$ cat src/rtl/ip_cu_pkg.sv
// Shared opcode codes and one-hot FSM encoding for the CU task sequencer.
package ip_cu_pkg;

  localparam logic [1:0] OP_ADD = 2'd0;
  localparam logic [1:0] OP_SUB = 2'd1;
  localparam logic [1:0] OP_MUL = 2'd2;
  localparam logic [1:0] OP_DIV = 2'd3;

  localparam int S_IDLE = 0;
  localparam int S_INI  = 1;
  localparam int S_ONGO = 2;
  localparam int S_RDY  = 3;
  localparam int S_HALT = 4;
  localparam int S_END  = 5;

  typedef enum logic [5:0] {
    ST_IDLE = 6'b000001,
    ST_INI  = 6'b000010,
    ST_ONGO = 6'b000100,
    ST_RDY  = 6'b001000,
    ST_HALT = 6'b010000,
    ST_END  = 6'b100000
  } state_t;

endpackage

$ cat src/rtl/ip_cu_arb.sv
// Pending-trigger register with lowest-index-first dispatch; dispatch decision is combinational.
// Trigger capture never stalls; a bit leaves pend only in the cycle it is dispatched.
module ip_cu_arb
  import ip_cu_pkg::*;
#(
  parameter int  TSK_NUM = 10,
  localparam int ID_SZ   = (TSK_NUM > 1) ? $clog2(TSK_NUM) : 1
) (
  input  logic               pclk,
  input  logic               prst_n,
  input  logic [TSK_NUM-1:0] trg,
  input  logic               disp_go,
  input  logic               new_only,
  output logic [TSK_NUM-1:0] pend,
  output logic               disp_vld,
  output logic [ID_SZ-1:0]   disp_id
);

  logic [TSK_NUM-1:0] req;
  logic [TSK_NUM-1:0] disp_oh;

  // Preemption picks only among freshly arriving bits; otherwise the whole queue competes.
  always_comb begin
    req      = new_only ? trg : (pend | trg);
    disp_oh  = '0;
    disp_id  = '0;
    for (int i = TSK_NUM - 1; i >= 0; i--) begin
      if (req[i]) begin
        disp_oh    = '0;
        disp_oh[i] = 1'b1;
        disp_id    = ID_SZ'(i);
      end
    end
    disp_vld = disp_go & (|req);
  end

  always_ff @(posedge pclk or negedge prst_n) begin
    if (!prst_n) begin
      pend <= '0;
    end else begin
      pend <= (pend | trg) & ~(disp_vld ? disp_oh : '0);
    end
  end

endmodule

$ cat src/rtl/ip_cu_seq.sv
// CU task sequencer: steps cu_pc through per-task micro-programs with per-opcode ALU latency.
// Dispatch takes effect on the next edge; cu_stall freezes sequencing while triggers still queue.
module ip_cu_seq
  import ip_cu_pkg::*;
#(
  parameter int  TSK_NUM = 10,
  parameter int  PC_SZ   = 8,
  parameter int  PC_NUM  = 256,
  parameter int  ALU_SZ  = 16,
  parameter int  EXD_SZ  = 8,
  parameter int  CYC_SZ  = 6,
  parameter logic [TSK_NUM*PC_SZ-1:0] START_PC_ARY = '0,
  parameter logic [TSK_NUM*PC_SZ-1:0] END_PC_ARY   = '0,
  parameter int  PREEMPT = 0,
  localparam int ID_SZ   = (TSK_NUM > 1) ? $clog2(TSK_NUM) : 1
) (
  input  logic               pclk,
  input  logic               prst_n,
  input  logic [TSK_NUM-1:0] cu_tsk_trg,
  input  logic [1:0]         opcode,
  input  logic               cu_stall,
  output logic [PC_SZ-1:0]   cu_pc,
  output logic [PC_NUM-1:0]  cu_cmd_en,
  output logic               add_en,
  output logic               sub_en,
  output logic               mul_en,
  output logic               div_en,
  output logic               op_act_sm,
  output logic               op_ini_sm,
  output logic               op_rdy_sm,
  output logic               op_halt_sm,
  output logic [ID_SZ-1:0]   cu_tsk_id,
  output logic [TSK_NUM-1:0] cu_tsk_pend,
  output logic [TSK_NUM-1:0] cu_tsk_end,
  output logic               cu_tsk_done
);

  localparam logic PRE_EN = (PREEMPT != 0);

  state_t            state;
  logic [CYC_SZ-1:0] cnt;
  logic              busy;
  logic              disp_go;
  logic              disp_vld;
  logic [ID_SZ-1:0]  disp_id;
  logic [PC_SZ-1:0]  start_pc;
  logic [PC_SZ-1:0]  end_pc;
  logic              op_final;

  assign add_en = (opcode == OP_ADD);
  assign sub_en = (opcode == OP_SUB);
  assign mul_en = (opcode == OP_MUL);
  assign div_en = (opcode == OP_DIV);

  assign op_ini_sm  = state[S_INI];
  assign op_act_sm  = state[S_ONGO];
  assign op_rdy_sm  = state[S_RDY];
  assign op_halt_sm = state[S_HALT];

  assign busy     = state[S_INI] | state[S_ONGO] | state[S_RDY] | state[S_HALT];
  assign disp_go  = ~cu_stall & (state[S_IDLE] | state[S_END] | (PRE_EN & busy));
  assign start_pc = START_PC_ARY[PC_SZ*disp_id +: PC_SZ];
  assign end_pc   = END_PC_ARY[PC_SZ*cu_tsk_id +: PC_SZ];

  // cnt is 0 in INI and counts ONGO cycles, so mul spends exactly ALU_SZ cycles in INI+ONGO.
  assign op_final = ((add_en | sub_en) & state[S_INI])
                  | (mul_en & (cnt == CYC_SZ'(ALU_SZ - 1)))
                  | (div_en & (cnt == CYC_SZ'(ALU_SZ + EXD_SZ - 1)));

  ip_cu_arb #(.TSK_NUM(TSK_NUM)) u_arb (
    .pclk     (pclk),
    .prst_n   (prst_n),
    .trg      (cu_tsk_trg),
    .disp_go  (disp_go),
    .new_only (busy),
    .pend     (cu_tsk_pend),
    .disp_vld (disp_vld),
    .disp_id  (disp_id)
  );

  always_ff @(posedge pclk or negedge prst_n) begin
    if (!prst_n) begin
      state       <= ST_IDLE;
      cnt         <= '0;
      cu_pc       <= '1;
      cu_cmd_en   <= '0;
      cu_tsk_id   <= '0;
      cu_tsk_end  <= '0;
      cu_tsk_done <= 1'b0;
    end else begin
      if (|cu_tsk_trg) cu_tsk_done <= 1'b0;
      if (!cu_stall) begin
        cu_tsk_end <= '0;
        cnt        <= '0;
        if (disp_vld) begin
          state     <= ST_INI;
          cu_tsk_id <= disp_id;
          cu_pc     <= start_pc;
          cu_cmd_en <= PC_NUM'(1) << start_pc;
        end else begin
          case (state)
            ST_INI, ST_ONGO: begin
              if (op_final) begin
                state <= ST_RDY;
              end else begin
                state <= ST_ONGO;
                cnt   <= cnt + 1'b1;
              end
            end
            ST_RDY: begin
              if (cu_pc == end_pc) begin
                state      <= ST_END;
                cu_tsk_end <= TSK_NUM'(1) << cu_tsk_id;
              end else begin
                state <= ST_HALT;
              end
            end
            ST_HALT: begin
              state     <= ST_INI;
              cu_pc     <= cu_pc + 1'b1;
              cu_cmd_en <= PC_NUM'(1) << (cu_pc + 1'b1);
            end
            ST_END: begin
              state       <= ST_IDLE;
              cu_pc       <= '1;
              cu_cmd_en   <= '0;
              cu_tsk_done <= 1'b1;
            end
            default: state <= ST_IDLE;
          endcase
        end
      end
    end
  end

endmodule

$ cat config.mk
export PLATFORM = ihp-sg13g2
export DESIGN_NAME = ip_cu_seq
export DESIGN_NICKNAME = d
export VERILOG_FILES = /design/src/rtl/ip_cu_pkg.sv /design/src/rtl/ip_cu_arb.sv /design/src/rtl/ip_cu_seq.sv
export SDC_FILE = /design/constraint.sdc
export NUM_CORES = 1
export LEC_CHECK = 0
export CORE_MARGIN = 35
export CORE_UTILIZATION = 60
export CTS_BUF_LIST = sg13g2_buf_8
export DETAILED_ROUTE_END_ITERATION = 10
export DONT_BUFFER_PORTS = 1
export PLACE_DENSITY = 0.86
export RECOVER_POWER = 50
export SLEW_MARGIN = 20
export SYNTH_ARGS = -nofsm -noshare
export SYNTH_HDL_FRONTEND = slang
export SYNTH_SLANG_ARGS = --single-unit
export TNS_END_PERCENT = 50
$ cat constraint.sdc
create_clock -name pclk -period 2 [get_ports pclk]
set_input_delay 0.4 -clock pclk [delete_from_list [all_inputs] [get_ports pclk]]
set_output_delay 0.4 -clock pclk [all_outputs]
set_load 0.01 [all_outputs]
$ cat ihp-sg13g2_excerpts/config.mk
# Some lines of ihp-sg13g2/config.mk
# The design's config.mk overrides what is set with ?=.
export DONT_USE_CELLS += \
sg13g2_lgcp_1 \
sg13g2_sighold \
sg13g2_slgcp_1 \
sg13g2_dfrbp_2
export IO_PLACER_V ?= Metal2
export IO_PLACER_H ?= Metal3
export MIN_ROUTING_LAYER    ?= Metal2
export MAX_ROUTING_LAYER    ?= Metal5
$ cat ihp-sg13g2_excerpts/tech.lef
# Some lines of ihp-sg13g2/lef/sg13g2_tech.lef
LAYER Metal2
  TYPE ROUTING ;
  DIRECTION VERTICAL ;
  PITCH 0.48 ;
  WIDTH 0.20 ;
END Metal2
LAYER Metal3
  TYPE ROUTING ;
  DIRECTION HORIZONTAL ;
  PITCH 0.42 ;
  WIDTH 0.20 ;
END Metal3
LAYER Metal4
  TYPE ROUTING ;
  DIRECTION VERTICAL ;
  PITCH 0.48 ;
  WIDTH 0.20 ;
END Metal4
LAYER Metal5
  TYPE ROUTING ;
  DIRECTION HORIZONTAL ;
  PITCH 0.42 ;
  WIDTH 0.20 ;
END Metal5
# Some lines of ihp-sg13g2/lef/sg13g2_stdcell.lef
SITE CoreSite
  CLASS CORE ;
  SIZE 0.48 BY 3.78 ;
END CoreSite
$ cat ihp-sg13g2_excerpts/setRC.tcl
# Some lines of ihp-sg13g2/setRC.tcl
# Resistance in kohm and capacitance in pF, per um of wire. Final timing uses extracted values instead.
set_layer_rc -layer Metal2 -resistance 2.53519E-03 -capacitance 1.69121E-04
set_layer_rc -layer Metal3 -resistance 1.54329E-03 -capacitance 1.82832E-04
set_layer_rc -layer Metal4 -resistance 6.31424E-04 -capacitance 1.66454E-04
set_layer_rc -layer Metal5 -resistance 6.84051E-04 -capacitance 8.57431E-05
set_wire_rc -signal -resistance 2.07259E-03 -capacitance 1.73072E-04
set_wire_rc -clock -resistance 2.48603E-03 -capacitance 1.44812E-04
$ cat ihp-sg13g2_excerpts/cells.lib
/* Excerpt of the cell library that the flow read, with its values unchanged. It holds, for a
   selection of cell families, the type with the most instances after synthesis of the first run.
   Some cells of the worst setup path after layout of the first run are included. Some of that
   path's arcs have their delay table, with only the index points near the path's slews and loads.
   Where several tables fit an arc's edges, the slowest sets its delay; tables that set no delay on
   this path are left out. Further tables are examples, with their first few index points only.
   Other cells, attributes and tables are omitted. */
/* ihp-sg13g2/lib/sg13g2_stdcell_typ_1p20V_25C.lib */
library (sg13g2_stdcell_typ_1p20V_25C) {
  delay_model : table_lookup;
  capacitive_load_unit (1,pf);
  leakage_power_unit : "1pW";
  time_unit : "1ns";
  voltage_unit : "1V";
  nom_temperature : 25;
  nom_voltage : 1.2;
  operating_conditions (sg13g2_stdcell_typ_1p20V_25C) {
    process : 1;
    temperature : 25;
    voltage : 1.2;
  }
  lu_table_template (TIMING_DELAY_7x7ds1) {
    variable_1 : input_net_transition;
    variable_2 : total_output_net_capacitance;
  }
  power_lut_template (passive_POWER_7x1ds1) {
    variable_1 : input_transition_time;
  }
  cell (sg13g2_a221oi_1) {
    area : 14.5152;
    pin (Y) {
      direction : "output";
      function : "!((A1*A2)+(B1*B2)+C1)";
      timing () {
        related_pin : "B1";
        timing_sense : negative_unate;
        timing_type : combinational;
        when : "(A1 * !A2 * B2 * !C1)";
        cell_rise (TIMING_DELAY_7x7ds1) {
          index_1 ("0.0186, 0.0966, 0.174");
          index_2 ("0.001, 0.0234, 0.039");
          values ( \
            "0.0954356, 0.296232, 0.433787", \
            "0.122105, 0.32595, 0.464102", \
            "0.141586, 0.351917, 0.490416" \
          );
        }
      }
    }
    pin (A1) {
      direction : "input";
      capacitance : 0.00296655;
      rise_capacitance : 0.00294125;
      fall_capacitance : 0.00299185;
    }
    pin (A2) {
      direction : "input";
      capacitance : 0.00300247;
      rise_capacitance : 0.00305076;
      fall_capacitance : 0.00295419;
    }
    pin (B1) {
      direction : "input";
      capacitance : 0.00292453;
      rise_capacitance : 0.00291621;
      fall_capacitance : 0.00293285;
    }
    pin (B2) {
      direction : "input";
      capacitance : 0.00302059;
      rise_capacitance : 0.00308525;
      fall_capacitance : 0.00295594;
    }
    pin (C1) {
      direction : "input";
      capacitance : 0.0028559;
      rise_capacitance : 0.00293337;
      fall_capacitance : 0.00277843;
    }
  }
  cell (sg13g2_buf_2) {
    area : 9.072;
    cell_leakage_power : 181.545;
    pin (X) {
      direction : "output";
      function : "A";
    }
    pin (A) {
      direction : "input";
      capacitance : 0.00261926;
      rise_capacitance : 0.002663;
      fall_capacitance : 0.00257552;
    }
  }
  cell (sg13g2_buf_8) {
    area : 23.5872;
    pin (X) {
      direction : "output";
      function : "A";
      timing () {
        related_pin : "A";
        timing_sense : positive_unate;
        timing_type : combinational;
        cell_rise (TIMING_DELAY_7x7ds1) {
          index_1 ("0.0186, 0.0966, 0.174, 0.3294");
          index_2 ("0.001, 0.1872, 0.312");
          values ( \
            "0.0558704, 0.128711, 0.172578", \
            "0.0936785, 0.167695, 0.211413", \
            "0.118276, 0.194256, 0.23788", \
            "0.153844, 0.234287, 0.277558" \
          );
        }
      }
    }
    pin (A) {
      direction : "input";
      capacitance : 0.00856578;
      rise_capacitance : 0.00870885;
      fall_capacitance : 0.00842272;
    }
  }
  cell (sg13g2_dfrbpq_1) {
    area : 48.9888;
    cell_leakage_power : 510.516;
    pin (Q) {
      direction : "output";
      function : "IQ";
      timing () {
        related_pin : "CLK";
        timing_sense : non_unate;
        timing_type : rising_edge;
        cell_fall (TIMING_DELAY_7x7ds1) {
          index_1 ("0.0186, 0.0966, 0.174");
          index_2 ("0.001, 0.0234");
          values ( \
            "0.154285, 0.209118", \
            "0.191894, 0.246853", \
            "0.217177, 0.272107" \
          );
        }
      }
    }
    pin (CLK) {
      direction : "input";
      capacitance : 0.00276968;
      rise_capacitance : 0.00296935;
      fall_capacitance : 0.00253673;
      internal_power () {
        rise_power (passive_POWER_7x1ds1) {
          index_1 ("0.0186, 0.0966");
          values ( \
            "0.0110468, 0.0106605" \
          );
        }
      }
    }
    pin (D) {
      direction : "input";
      capacitance : 0.00141962;
      rise_capacitance : 0.00140953;
      fall_capacitance : 0.00142972;
    }
    pin (RESET_B) {
      direction : "input";
      capacitance : 0.00508666;
      rise_capacitance : 0.00509659;
      fall_capacitance : 0.00507838;
    }
    ff (IQ,IQN) {
      clear : "RESET_B'";
      clocked_on : "CLK";
      next_state : "D";
    }
  }
  cell (sg13g2_nand2_1) {
    area : 7.2576;
    cell_leakage_power : 81.2456;
    pin (Y) {
      direction : "output";
      function : "!(A*B)";
    }
    pin (A) {
      direction : "input";
      capacitance : 0.00288593;
      rise_capacitance : 0.00292764;
      fall_capacitance : 0.00284422;
    }
    pin (B) {
      direction : "input";
      capacitance : 0.00297812;
      rise_capacitance : 0.00309603;
      fall_capacitance : 0.0028602;
    }
  }
  cell (sg13g2_nand2_2) {
    area : 10.8864;
    pin (Y) {
      direction : "output";
      function : "!(A*B)";
      timing () {
        related_pin : "B";
        timing_sense : negative_unate;
        timing_type : combinational;
        cell_fall (TIMING_DELAY_7x7ds1) {
          index_1 ("0.0966, 0.174, 0.3294");
          index_2 ("0.001, 0.0468");
          values ( \
            "0.0573555, 0.170153", \
            "0.0707263, 0.201703", \
            "0.0874377, 0.253501" \
          );
        }
      }
    }
    pin (A) {
      direction : "input";
      capacitance : 0.00559162;
      rise_capacitance : 0.00568422;
      fall_capacitance : 0.00549903;
    }
    pin (B) {
      direction : "input";
      capacitance : 0.00571313;
      rise_capacitance : 0.00595231;
      fall_capacitance : 0.00547395;
    }
  }
  cell (sg13g2_nand3_1) {
    area : 9.072;
    pin (Y) {
      direction : "output";
      function : "!(A*B*C)";
      timing () {
        related_pin : "A";
        timing_sense : negative_unate;
        timing_type : combinational;
        cell_fall (TIMING_DELAY_7x7ds1) {
          index_1 ("0.0186, 0.0966");
          index_2 ("0.001, 0.0234, 0.039");
          values ( \
            "0.0439296, 0.180243, 0.273306", \
            "0.0694206, 0.217081, 0.310674" \
          );
        }
      }
    }
    pin (A) {
      direction : "input";
      capacitance : 0.00287977;
      rise_capacitance : 0.00291574;
      fall_capacitance : 0.0028438;
    }
    pin (B) {
      direction : "input";
      capacitance : 0.00300949;
      rise_capacitance : 0.00311491;
      fall_capacitance : 0.00290407;
    }
    pin (C) {
      direction : "input";
      capacitance : 0.00297917;
      rise_capacitance : 0.00310025;
      fall_capacitance : 0.00285809;
    }
  }
  cell (sg13g2_nor2_1) {
    area : 7.2576;
    cell_leakage_power : 82.9235;
    pin (Y) {
      direction : "output";
      function : "!(A+B)";
    }
    pin (A) {
      direction : "input";
      capacitance : 0.00304068;
      rise_capacitance : 0.00301218;
      fall_capacitance : 0.00306918;
    }
    pin (B) {
      direction : "input";
      capacitance : 0.00291906;
      rise_capacitance : 0.00299277;
      fall_capacitance : 0.00284534;
    }
  }
  cell (sg13g2_nor4_2) {
    area : 21.7728;
    pin (Y) {
      direction : "output";
      function : "!(A+B+C+D)";
      timing () {
        related_pin : "A";
        timing_sense : negative_unate;
        timing_type : combinational;
        cell_rise (TIMING_DELAY_7x7ds1) {
          index_1 ("0.0186, 0.0966, 0.174");
          index_2 ("0.001, 0.0468");
          values ( \
            "0.111204, 0.386114", \
            "0.13666, 0.41212", \
            "0.153314, 0.431654" \
          );
        }
      }
    }
    pin (A) {
      direction : "input";
      capacitance : 0.00575888;
      rise_capacitance : 0.00569235;
      fall_capacitance : 0.0058254;
    }
    pin (B) {
      direction : "input";
      capacitance : 0.00571716;
      rise_capacitance : 0.00569981;
      fall_capacitance : 0.0057345;
    }
    pin (C) {
      direction : "input";
      capacitance : 0.00567206;
      rise_capacitance : 0.00570015;
      fall_capacitance : 0.00564397;
    }
    pin (D) {
      direction : "input";
      capacitance : 0.00553397;
      rise_capacitance : 0.00571868;
      fall_capacitance : 0.00534926;
    }
  }
  cell (sg13g2_o21ai_1) {
    area : 9.072;
    cell_leakage_power : 126.64;
    pin (Y) {
      direction : "output";
      function : "!((A1+A2)*B1)";
      timing () {
        related_pin : "A1";
        timing_sense : negative_unate;
        timing_type : combinational;
        cell_rise (TIMING_DELAY_7x7ds1) {
          index_1 ("0.0186, 0.0966, 0.174");
          index_2 ("0.001, 0.0234, 0.039");
          values ( \
            "0.0668415, 0.223627, 0.330984", \
            "0.0953483, 0.256032, 0.363672", \
            "0.113884, 0.283765, 0.391799" \
          );
        }
      }
    }
    pin (A1) {
      direction : "input";
      capacitance : 0.00337155;
      rise_capacitance : 0.00346418;
      fall_capacitance : 0.00327892;
    }
    pin (A2) {
      direction : "input";
      capacitance : 0.0033406;
      rise_capacitance : 0.00352754;
      fall_capacitance : 0.00315366;
    }
    pin (B1) {
      direction : "input";
      capacitance : 0.00320963;
      rise_capacitance : 0.00329962;
      fall_capacitance : 0.00311964;
    }
  }
}
* After elaboration in Yosys (flattened, before gate mapping)
Index checks and enable logic that the tools add are counted. Widths: inputs -> output; s select.
Operators by class: magnitude comparators 0, reduce and logical (&&, ||, !) cells 7, equal/unequal tests 11, multiply operators 0, add/subtract/negate cells 2, divide/modulo/power cells 0, bitwise logic cells 16, multiplexer cells 40, shift-type cells 5
Operators with widths (number):
- $pmux 256 s2 | 1
- $shl 1x8->256 const A | 2
- $mux 256 | 1
- $shiftx 80x8->8 const A | 2
- $mux 10 | 15
- $mux 4 | 11
- $mux 6 | 5
- $reduce_or 10->1 | 2
- $pmux 6 s3 | 1
- $pmux 8 s2 | 1
- $eq 6x4->1 const B | 2
- $eq 6x5->1 const B | 2
- $and 10x10->10 | 1
- $not 10->10 | 1
- $or 10x10->10 | 1
- $shl 1x4->10 const A | 1
- $add 8x1->8 const B | 1
- $eq 8x8->1 | 1
- $mux 8 | 1
- $or 1x1->1 | 7
- $add 6x1->6 const B | 1
- $eq 6x2->1 const B | 1
- $eq 6x3->1 const B | 1
- $eq 6x6->1 const B | 1
- 9 further kinds | 18
Storage, ports and cells: bits in latches 0, RAM bits 0, register bits after elaboration 301, memories 0, ROM bits 0, word-level logic and storage cells 89, input bits 15, output and inout bits 297

* Depth between registers and ports, before layout
Gate-level depths: netlist of the first run.
depth after elaboration 17, mapped depth 12, depth with buffers taken out 6

* Hierarchy
From an unflattened synthesis of the first run, not the netlist that was laid out.
Second synthesis, totals: cells, all modules 1352, area total of the unflattened synthesis 24069.7 um^2
Modules (own cells, without submodules):
- ip_cu_seq | cells each 1251, instances 1, area each 22787.0 um^2
- ip_cu_arb | cells each 101, instances 1, area each 1282.7 um^2

* Worst setup path before layout of the first run
Ideal clock, no wire load.
path type input -> register, start input cu_tsk_trg[7], end register cu_cmd_en[124], data arrival time 1.624 ns, path slack 0.243 ns, data required time 1.867 ns, buffers on the path 4, library setup time 0.133 ns, cell stages on the path 10, cell sequence buf_4 -> nor4_1 -> a221oi_1 -> a221oi_1 -> buf_8 -> and2_2 -> buf_8 -> nand4_1 -> buf_4 -> o21ai_1
On the way: longest elaborated chain between the ends 13, elaborated cells between the ends (all ways) 17, classes of those cells shift: 2; mux: 10; bitwise: 2; reduce/logical: 3
Ends and longest elaborated chain:
- from (decl) | line ip_cu_seq.sv:19 | input logic [TSK_NUM-1:0] cu_tsk_trg,
- $or 10x10->10 | line ip_cu_arb.sv:24 | req = new_only ? trg : (pend | trg);
- $mux 10 * | line ip_cu_arb.sv:24
- $mux 4 (8 in a row) | line ip_cu_arb.sv:28 | if (req[i]) begin
- $shiftx 80x8->8 | line ip_cu_seq.sv:62 | assign start_pc = START_PC_ARY[PC_SZ*disp_id +: PC_SZ];
- $shl 1x8->256 | line ip_cu_seq.sv:99 | cu_cmd_en <= PC_NUM'(1) << start_pc;
- $mux 256 | line ip_cu_seq.sv:95 | if (disp_vld) begin
- to (signal assigned) | line ip_cu_seq.sv:99
- to (signal assigned) | line ip_cu_seq.sv:121 | cu_cmd_en <= PC_NUM'(1) << (cu_pc + 1'b1);
- to (decl) | line ip_cu_seq.sv:23 | output logic [PC_NUM-1:0] cu_cmd_en,
Every way passes the cells marked *; elsewhere a longest branch is shown, timed or not. A chain may end at the register's enable or synchronous reset.

* Worst setup path after layout of the first run
start register u_arb.pend[1], end register cu_cmd_en[142]
On the way: longest elaborated chain between the ends 7, elaborated cells between the ends (all ways) 11, classes of those cells shift: 2; mux: 4; bitwise: 2; reduce/logical: 3
Ends and longest elaborated chain:
- from (decl) | line ip_cu_arb.sv:14 | output logic [TSK_NUM-1:0] pend,
- from (signal assigned) | line ip_cu_arb.sv:41 | pend <= (pend | trg) & ~(disp_vld ? disp_oh : '0);
- $or 10x10->10 * | line ip_cu_arb.sv:24
- $mux 10 * | line ip_cu_arb.sv:24
- $mux 4 (2 in a row) | line ip_cu_arb.sv:28
- $shiftx 80x8->8 | line ip_cu_seq.sv:62
- $shl 1x8->256 | line ip_cu_seq.sv:99
- $mux 256 | line ip_cu_seq.sv:95
Marked as above.

* Use of the excerpt's cells after synthesis of the first run
Cells by type:
- dfrbpq_1 | number 301, area 14745.6 um^2
- nand2_1 | number 297, area 2155.5 um^2
- o21ai_1 | number 267, area 2422.2 um^2
- nor2_1 | number 56, area 406.4 um^2
- buf_2 | number 50, area 453.6 um^2
- nand3_1 | number 30, area 272.2 um^2
- buf_8 | number 14, area 330.2 um^2
- a221oi_1 | number 5, area 72.6 um^2
- nor4_2 | number 3, area 65.3 um^2
- nand2_2 | number 2, area 21.8 um^2
- other types (25) | number 335, area 3461.6 um^2
- all cells | number 1360, area 24407.0 um^2

* Cell delays on the worst setup path of the routed design of the first run
With extracted wires. A load is pins plus wire; the timer also models wire resistance, so a delay can differ from the table's value at that load.
Launch: path type register -> register, clock arrival at the launching flip-flop 0.2885 ns
Arcs:
- dfrbpq_1 | arc CLK -> Q, edge in and out rise -> fall, wire delay to the input 0.0000 ns, input slew 0.0325 ns, load capacitance 0.0126 pF, arc delay 0.1894 ns
- nor4_2 | arc A -> Y, edge in and out fall -> rise, wire delay to the input 0.0001 ns, input slew 0.0470 ns, load capacitance 0.0243 pF, arc delay 0.2600 ns
- nand2_2 | arc B -> Y, edge in and out rise -> fall, wire delay to the input 0.0005 ns, input slew 0.2533 ns, load capacitance 0.0122 pF, arc delay 0.1154 ns
- a221oi_1 | arc B1 -> Y, edge in and out fall -> rise, wire delay to the input 0.0002 ns, input slew 0.0761 ns, load capacitance 0.0142 pF, arc delay 0.2349 ns
- buf_8 | arc A -> X, edge in and out rise -> rise, wire delay to the input 0.0002 ns, input slew 0.2360 ns, load capacitance 0.0476 pF, arc delay 0.1514 ns
- buf_8 | arc A -> X, edge in and out rise -> rise, wire delay to the input 0.0018 ns, input slew 0.0446 ns, load capacitance 0.0447 pF, arc delay 0.0855 ns
- buf_2 | arc A -> X, edge in and out rise -> rise, wire delay to the input 0.0005 ns, input slew 0.0353 ns, load capacitance 0.0298 pF, arc delay 0.1083 ns
- nand3_1 | arc A -> Y, edge in and out rise -> fall, wire delay to the input 0.0002 ns, input slew 0.0702 ns, load capacitance 0.0153 pF, arc delay 0.1524 ns
- buf_4 | arc A -> X, edge in and out fall -> fall, wire delay to the input 0.0000 ns, input slew 0.1505 ns, load capacitance 0.0340 pF, arc delay 0.1401 ns
- buf_2 | arc A -> X, edge in and out fall -> fall, wire delay to the input 0.0015 ns, input slew 0.0434 ns, load capacitance 0.0538 pF, arc delay 0.1416 ns
- o21ai_1 | arc A1 -> Y, edge in and out fall -> rise, wire delay to the input 0.0017 ns, input slew 0.0911 ns, load capacitance 0.0061 pF, arc delay 0.1301 ns
End of the path: data arrival time 2.0044 ns, data required time 2.1465 ns, path slack 0.1420 ns

==> flow_summary.json, run 1 <==
{
  "n_antenna_cell": 0,
  "drv_fanout": 0,
  "port_buffers": 0,
  "layout-drive-gt1-share_pct": 7.983,
  "fmax_mhz": 538.2,
  "powerDensity_nw_per_um2": 545.0,
  "worstSkewPairLatency_ns": 0.29,
  "status": "finished, final reports clean",
  "grt_pass1_vias": 10460,
  "ff2ff_setup_slack_ns": 0.14,
  "fill_cells": 1827,
  "ys_ff_latch": 301,
  "die_x_um": 271.7,
  "worstSetupEndpointType": "flop",
  "r2r-end": "cu_cmd_en[142]$_DFFE_PN0P_",
  "grt_pass1_wl_um": 88680,
  "r2r_cells": 10,
  "worstSetupEndpoint": "cu_cmd_en[142]$_DFFE_PN0P_",
  "worst_slew_pin_slew_ns": 0.5472,
  "max-cap-violations": 0,
  "synth_top_cell_by_area": "dfrbpq_1",
  "clkTransAtPathRegs_ns": 0.04,
  "crit_path_start": "u_arb.pend[1]$_DFF_PN0_",
  "syn-mean-instance-area_sq_um": 17.95,
  "setup_violations": 0,
  "ios": 312,
  "routabilityCongestion": 0.6091,
  "hold_buffers": 0,
  "hp-class": "input pin to flop",
  "fin_crit_sh_pct": 92.90,
  "htree_levels": 3,
  "synthTopCellsByCount": "dfrbpq_1, nand2_1, o21ai_1",
  "antenna_found_initial": 0,
  "tapCellCount": 0,
  "rsz0062_at_grt": "false",
  "ctsLongestPathBuffers": 3,
  "first_iter_violations": 1090,
  "synth_top_area_share_pct": 60.42,
  "grt_use_total_pct": 10.69,
  "core_sq_um": 39630,
  "ys_warn_count": 1,
  "viasPerCell": 7.484,
  "clockRootBuffer": "buf_8",
  "ir_worst_vdd_uv": 18340,
  "overflow": 0,
  "tns_ns": 0,
  "synth_ff_type": "dfrbpq_1",
  "finalWorstSetupSlack_ns": 0.1420,
  "cp_data_arrival_time_ns": 2.00,
  "relSlewSlack_pct": 78.18,
  "first_pass_iters": 5,
  "syn_inst": 1360,
  "worstPathMaxFanout": 8,
  "routed_wl_um": 62960,
  "synth_area_sq_um": 24410,
  "fp.dieArea_sq_um": 73820,
  "ys_seq_area_share_pct": 60.42,
  "syn2layout_area_growth_pct": 5.598,
  "reg2reg_from": "u_arb.pend[1]$_DFF_PN0_",
  "finalHoldViolCount": 0,
  "synth_area_leaders": "dfrbpq_1, o21ai_1, nand2_1",
  "period_needed_ns": 1.858,
  "vias": 10870,
  "grt_max_degree": 302,
  "finalNetCount": 1467,
  "synth_fp_nets": 1375,
  "ff_latch_area_sq_um": 14750,
  "place_ws_ns": 0.009199,
  "cts_sinks": 301,
  "synthDistinctLibCells": 35,
  "p_leak_nw": 1020,
  "hpwl_um": 49390,
  "fin_skew_ns": 0.01002,
  "rows": 52,
  "start_kind": "flop",
  "cts_made_buffers": 47,
  "initial_core_util_pct": 61.59,
  "critPathKind": "flop to flop",
  "synth_most_common_cell": "dfrbpq_1",
  "die_h_um": 271.7,
  "wl_per_cell_um": 43.33,
  "tritoncts": "built",
  "drv_slew": 0,
  "multi_input_area_sq_um": 8103,
  "worstPathRequired_ns": 2.15,
  "drc": 0,
  "ant_nets": 0
}
## repair_timing
item                                    4_1_cts  5_1_grt
setup buffers                                 0        3
gates resized for setup                       0        3
endpoints found under the setup margin        0      156
endpoints found under the hold margin         0        0
## per-layer routing
| layer | share of wire [%] | global-route usage (%) | wire length (um) | vias to the layer above |
|---|---|---|---|---|
| Metal1 | - | - | - | 5070 |
| Metal2 | 46 | 24.57 | 29050 | 5344 |
| Metal3 | 49 | 18.22 | 30620 | 448 |
| Metal4 | 5.1 | 0.6310 | 3202 | 12 |
| Metal5 | 0.15 | 0 | 94 | - |
## metrics by stage
stage / hold slack (ns) / cells / total power [mW] / util [%] / cell area [sq um]
floorplan: 0.2712 / 1360 / 10.15 / - / 24410
global placement: 0.2830 / 1400 / 10.66 / 61.91 / 24530
detailed placement: 0.2941 / 1400 / 10.73 / 61.91 / 24530
CTS: 0.1979 / 1450 / 13.98 / 64.89 / 25710
global route: 0.1824 / 1453 / 14.45 / 65.04 / 25770
finish: 0.2089 / 1453 / 14.05 / 65.04 / 25770
## worst min path at each step
stage	startpoint	endpoint	cells after the start	slack, ns
2_1_floorplan	cnt[1]$_DFFE_PN0N_	cnt[1]$_DFFE_PN0N_	1	0.27
3_3_place_gp	cnt[1]$_DFFE_PN0N_	cnt[1]$_DFFE_PN0N_	1	0.28
6_report	cu_stall	state[0]$_DFFE_PN1N_	1	0.21
4_1_cts	cu_tsk_trg[1]	u_arb.pend[1]$_DFF_PN0_	2	0.20
5_1_grt	cu_tsk_trg[1]	u_arb.pend[1]$_DFF_PN0_	2	0.18
3_5_place_dp	cnt[1]$_DFFE_PN0N_	cnt[1]$_DFFE_PN0N_	1	0.29
## report_power, final
group / switching [mW] / internal [mW] / total (mW)
registers: 0.133 / 8.32 / 8.46
clock network: 1.49 / 1.84 / 3.33
logic: 1.50 / 0.757 / 2.26
## critical path, cell delays in order (launching register included)
cell and delay (ns):
dfrbpq_1 0.19, nor4_2 0.26, nand2_2 0.12, a221oi_1 0.23
buf_8 0.15, buf_8 0.09, buf_2 0.11, nand3_1 0.15
buf_4 0.14, buf_2 0.14, o21ai_1 0.13
## state kept, by name, summed over array words and instances (netlist names)
signal,cells
cnt,6
cu_cmd_en,256
cu_pc,8
cu_tsk_done,1
cu_tsk_end,10
cu_tsk_id,4
state,6
u_arb.pend,10
## area by class of cell
class	instances	area share, %
Timing Repair Buffer	175	6.265
Multi-Input combinational cell	903	31.44
Clock buffer	50	4.576
Sequential cell	301	57.21
Inverter	24	0.5069
## cells in the final DEF (no fill, tap or decap), drive strengths merged, types with 15 or more instances in the layout
| master | count |
|---|---|
| nor2 | 58 |
| buf | 225 |
| nand3 | 30 |
| or4 | 16 |
| nor3 | 39 |
| nand4 | 37 |
| a21o | 40 |
| a21oi | 31 |
| nand2b | 15 |
| o21ai | 267 |
| inv | 24 |
| dfrbpq | 301 |
| nor4 | 17 |
| nand2 | 299 |
## logic make-up (layout without fill, tap and decap cells)
| family | Yosys count | count (layout) | share of synthesized area [%] |
|---|---|---|---|
| muxes | 2 | 2 | 0.1487 |
| buffers and inverters | 156 | 249 | 6.490 |
| AOI/OAI and AO/OA | 351 | 351 | 13.83 |
| and+or+nand+nor | 543 | 543 | 18.70 |
| DFF | 301 | 301 | 60.42 |
| xor gates and xnor gates | 7 | 7 | 0.4163 |
Note: power is estimated with default switching activity, not from simulation.
==> inputs of run 2 (changes only) <==
--- a/config.mk
+++ b/config.mk
@@ -8,6 +8,7 @@
 export CORE_MARGIN = 35
 export CORE_UTILIZATION = 60
 export CTS_BUF_LIST = sg13g2_buf_8
+export CTS_CLUSTER_DIAMETER = 80
 export DETAILED_ROUTE_END_ITERATION = 10
 export DONT_BUFFER_PORTS = 1
 export PLACE_DENSITY = 0.86
==> constraint.sdc (replaced) <==
create_clock -name pclk -period 2 [get_ports pclk]
set_input_delay 0.4 -clock pclk [delete_from_list [all_inputs] [get_ports pclk]]
set_output_delay 0.4 -clock pclk [all_outputs]
set_load 0.05 [all_outputs]
==> flow_summary.json, run 2 (synthesis gave the netlist of run 1 again) <==
{
  "start_kind": "flop",
  "cp_data_arrival_time_ns": 2.09,
  "fin_skew_ns": 0.006838,
  "tapCellCount": 0,
  "fmax_mhz": 521.6,
  "grt_pass1_wl_um": 88600,
  "die_x_um": 271.7,
  "syn2layout_area_growth_pct": 6.371,
  "first_pass_iters": 5,
  "ctsLongestPathBuffers": 3,
  "regMostFlops": "cu_cmd_en",
  "routabilityCongestion": 0.6027,
  "crit_slowest_cell": "dfrbpq_1",
  "finalHoldViolCount": 0,
  "grt_max_degree": 302,
  "core_sq_um": 39630,
  "clkTransAtPathRegs_ns": 0.03,
  "place_ws_ns": -0.2606,
  "antenna_found_initial": 0,
  "r2r_cells": 12,
  "port_buffers": 0,
  "placed_area_sq_um": 24660,
  "worstPathMaxFanout": 8,
  "ant_nets": 0,
  "relSlewSlack_pct": 78.95,
  "cts_sinks": 301,
  "tns_ns": 0,
  "period_needed_ns": 1.917,
  "routed_wl_um": 63270,
  "fin_crit_sh_pct": 95.86,
  "p_leak_nw": 1015,
  "worstSetupEndpointType": "flop",
  "holdWs_ns": 0.2114,
  "rows": 52,
  "min_path_cells": 1,
  "viasPerCell": 7.484,
  "finalPower_mw": 14.26,
  "finalNetCount": 1487,
  "ios": 312,
  "crit_path_cell_trace": "nor2b_2, nor2_2, a221oi_1, buf_2, buf_8, a21o_1, buf_8, buf_8, buf_1, buf_1, nor3_1, a21o_1",
  "drc": 0,
  "die_h_um": 271.7,
  "rsz0062_at_grt": "true",
  "final_core_util_pct": 65.52,
  "post-place-cells": 1416,
  "cp_top_family": "buffers and inverters",
  "layoutNonFillerInstCount": 1474,
  "final_area_sq_um": 25960,
  "vias": 11030,
  "crit_path_max_incr_delay_ns": 0.25,
  "worstPathRequired_ns": 2.17,
  "overflow": 0,
  "hpwl_um": 49490,
  "final_common_cell": "dfrbpq_1",
  "layout-drive-gt1-share_pct": 8.548,
  "initial_core_util_pct": 61.59,
  "clockRootBuffer": "buf_8",
  "wl_per_cell_um": 42.92,
  "path_buf_inv": 6,
  "top_regs": "cu_cmd_en (256), cu_tsk_end (10), u_arb.pend (10)",
  "finalWorstSetupSlack_ns": 0.08272,
  "cp.depth": 12,
  "worstSkewPairLatency_ns": 0.29,
  "status": "finished, final reports clean",
  "final_cell_mix": "dfrbpq_1, nand2_1, o21ai_1, buf_1, buf_8",
  "fill_cells": 1793,
  "worst_slew_pin_slew_ns": 0.5278,
  "ir_worst_vdd_uv": 24650,
  "largest_register_ffs": 256,
  "cpMostUsedCell": "buf_8",
  "cts_made_buffers": 47,
  "grt_use_total_pct": 10.71,
  "fp.dieArea_sq_um": 73820,
  "drv_fanout": 0,
  "hold_buffers": 0,
  "n_antenna_cell": 0,
  "powerDensity_nw_per_um2": 549.1,
  "tritoncts": "built",
  "grt_pass1_vias": 10390,
  "hp-class": "input pin to flop",
  "max-cap-violations": 0,
  "first_iter_violations": 1117,
  "setup_violations": 0,
  "critPathKind": "flop to flop",
  "htree_levels": 3,
  "drv_slew": 0
}
## run 2: cell count changes in the layout (fill, tap and decap cells not counted), sizes merged
cell,delta
buf,+19
inv,+2
## run 2: per-layer routing
metal	GRT usage, %	vias to the layer above	wire [um]
Metal1	-	5119	-
Metal2	24.96	5289	28800
Metal3	18.18	602	30470
Metal4	0.3473	21	3868
Metal5	0	-	138
## run 2: power by group
part / total [mW] / switching (mW) / internal, mW
clock: 3.28 / 1.47 / 1.81
combinational: 2.43 / 1.64 / 0.789
sequential: 8.54 / 0.219 / 8.32
## run 2: worst paths after layout
path	slack, ns	startpoint	to
min in group asynchronous	0.27	prst_n	cu_cmd_en[53]$_DFFE_PN0P_
worst max register to register	0.08	state[0]$_DFFE_PN1N_	cu_cmd_en[6]$_DFFE_PN0P_
worst min register to register	0.30	cnt[1]$_DFFE_PN0N_	cnt[1]$_DFFE_PN0N_
max in group asynchronous	1.45	prst_n	cu_cmd_en[76]$_DFFE_PN0P_
worst min-delay path	0.21	cu_stall	state[0]$_DFFE_PN1N_
worst max-delay path	0.08	state[0]$_DFFE_PN1N_	cu_cmd_en[6]$_DFFE_PN0P_
## run 2: repair_timing
action	CTS	global route
pin swaps	1	6
endpoints found under the setup margin	39	48
resized for setup	4	7
gates cloned	0	0
setup buffers	1	7
## run 2: area by class of cell
class | count | area, sq um | share of cell area (%)
clock buffers | 49 | 1156 | 4.452
clock inverters | 2 | 12.70 | 0.04892
inverters | 24 | 130.6 | 0.5032
multi-input cells | 903 | 8107 | 31.23
flip-flops and latches | 301 | 14750 | 56.80
repair buffers | 195 | 1811 | 6.975
==> inputs of run 3 (changes only) <==
--- a/config.mk
+++ b/config.mk
@@ -13,6 +13,7 @@
 export DONT_BUFFER_PORTS = 1
 export PLACE_DENSITY = 0.86
 export RECOVER_POWER = 50
+export REMOVE_ABC_BUFFERS = 1
 export SLEW_MARGIN = 20
 export SYNTH_ARGS = -nofsm -noshare
 export SYNTH_HDL_FRONTEND = slang
==> flow_summary.json, run 3 (synthesis gave the netlist of run 1 again) <==
{
  "hpwl_um": 48260,
  "viasPerCell": 7.272,
  "top_regs": "cu_cmd_en (256), cu_tsk_end (10), u_arb.pend (10)",
  "die_x_um": 271.7,
  "largest_register_ffs": 256,
  "fp.dieArea_sq_um": 73820,
  "routed_wl_um": 61130,
  "fmax_mhz": 530.5,
  "clkTransAtPathRegs_ns": 0.03,
  "tapCellCount": 0,
  "initial_core_util_pct": 61.59,
  "fin_crit_sh_pct": 94.25,
  "final_common_cell": "dfrbpq_1",
  "layout-drive-gt1-share_pct": 9.190,
  "powerDensity_nw_per_um2": 549.8,
  "overflow": 0,
  "crit_path_start": "state[3]$_DFFE_PN0N_",
  "n_antenna_cell": 0,
  "status": "finished, final reports clean",
  "ant_nets": 0,
  "antenna_found_initial": 0,
  "core_sq_um": 39630,
  "setup_violations": 0,
  "finalNetCount": 1483,
  "r2r-end": "cu_cmd_en[164]$_DFFE_PN0P_",
  "reg2reg_from": "state[3]$_DFFE_PN0N_",
  "grt_pass1_wl_um": 86540,
  "dr_wl_metal3_um": 28640,
  "hp-class": "input pin to flop",
  "drt-metal2-wl_um": 29510,
  "worstSetupEndpointType": "flop",
  "worstSetupEndpoint": "cu_cmd_en[164]$_DFFE_PN0P_",
  "grt_max_degree": 302,
  "first_iter_violations": 846,
  "vias": 10680,
  "ff2ff_setup_slack_ns": 0.12,
  "finalHoldViolCount": 0,
  "routabilityCongestion": 0.5941,
  "metal4WireLength_um": 2971,
  "cp_data_arrival_time_ns": 2.03,
  "drv_fanout": 0,
  "start_kind": "flop",
  "worstPathMaxFanout": 7,
  "fill_cells": 1785,
  "hold_buffers": 0,
  "first_pass_iters": 5,
  "r2r_cells": 8,
  "tritoncts": "built",
  "grt_use_total_pct": 10.40,
  "relSlewSlack_pct": 81.03,
  "ctsLongestPathBuffers": 3,
  "max-cap-violations": 0,
  "p_leak_nw": 1013,
  "worstPathRequired_ns": 2.15,
  "worstSkewPairLatency_ns": 0.29,
  "regMostFlops": "cu_cmd_en",
  "grt_pass1_vias": 10230,
  "drv_slew": 0,
  "die_h_um": 271.7,
  "ir_worst_vdd_uv": 12490,
  "rsz0062_at_grt": "false",
  "final_core_util_pct": 65.94,
  "fin_skew_ns": 0.007467,
  "port_buffers": 0,
  "cts_sinks": 301,
  "worst_slew_pin_slew_ns": 0.4756,
  "cts_made_buffers": 47,
  "critPathKind": "flop to flop",
  "tns_ns": 0,
  "rows": 52,
  "clockRootBuffer": "buf_8",
  "wl_per_cell_um": 41.61,
  "syn2layout_area_growth_pct": 7.062,
  "final_cell_mix": "dfrbpq_1, nand2_1, o21ai_1, buf_1, buf_8",
  "period_needed_ns": 1.885,
  "ios": 312,
  "drc": 0,
  "htree_levels": 3
}
run 3: worst min path at each step:
stage / startpoint / slack, ns / to / depth (start not counted)
global route: cu_stall / 0.19 / state[0]$_DFFE_PN1N_ / 1
global placement: cnt[1]$_DFFE_PN0N_ / 0.28 / cnt[1]$_DFFE_PN0N_ / 1
detailed placement: cnt[1]$_DFFE_PN0N_ / 0.30 / cnt[1]$_DFFE_PN0N_ / 1
floorplan: cnt[1]$_DFFE_PN0N_ / 0.27 / cnt[1]$_DFFE_PN0N_ / 1
CTS: cu_tsk_trg[2] / 0.20 / u_arb.pend[2]$_DFF_PN0_ / 2
finish: cu_stall / 0.20 / state[0]$_DFFE_PN1N_ / 1
run 3: metrics by stage:
stage	power (mW)	cells	hold slack, ns	worst slack (ns)	instance area [sq um]
finish	14.37	1469	0.2019	0.1150	26130
global route	14.79	1469	0.1883	0.006298	26130
CTS	14.32	1460	0.1989	0.04112	25960
detailed placement	11.07	1410	0.2966	-0.03735	24780
global placement	11.00	1409	0.2844	-0.001811	24770
floorplan	9.764	1228	0.2712	-3.643	22950
run 3: critical path, cell delays in order (launching register included):
cell and delay [ns]:
dfrbpq_1 0.18, buf_1 0.25, inv_1 0.11, nand4_1 0.34, buf_1 0.20, nor2_2 0.07
nand3_1 0.27, buf_1 0.20, o21ai_1 0.12
run 3: what timing repair did:
action / in CTS / in global routing
gates resized for setup: 0 / 8
setup buffers: 0 / 9
endpoints found under the setup margin: 0 / 172
run 3: routing by layer:
metal,global-route usage [%],part of all wire (%)
Metal2,24.37,48
Metal3,17.26,47
Metal4,0.7294,4.9
Metal5,0,0.013
run 3: layout make-up:
type                            count  area [sq um]  area share [%]
Multi-Input combinational cell    903          8112           31.04
Inverter                           24         130.6          0.4999
Timing Repair Buffer              191          1961           7.506
Clock buffer                       50          1179           4.513
Sequential cell                   301         14750           56.44
run 3: power breakdown:
part	switching, mW	internal (mW)
clock network	1.47	1.84
logic	1.61	0.887
registers	0.229	8.32
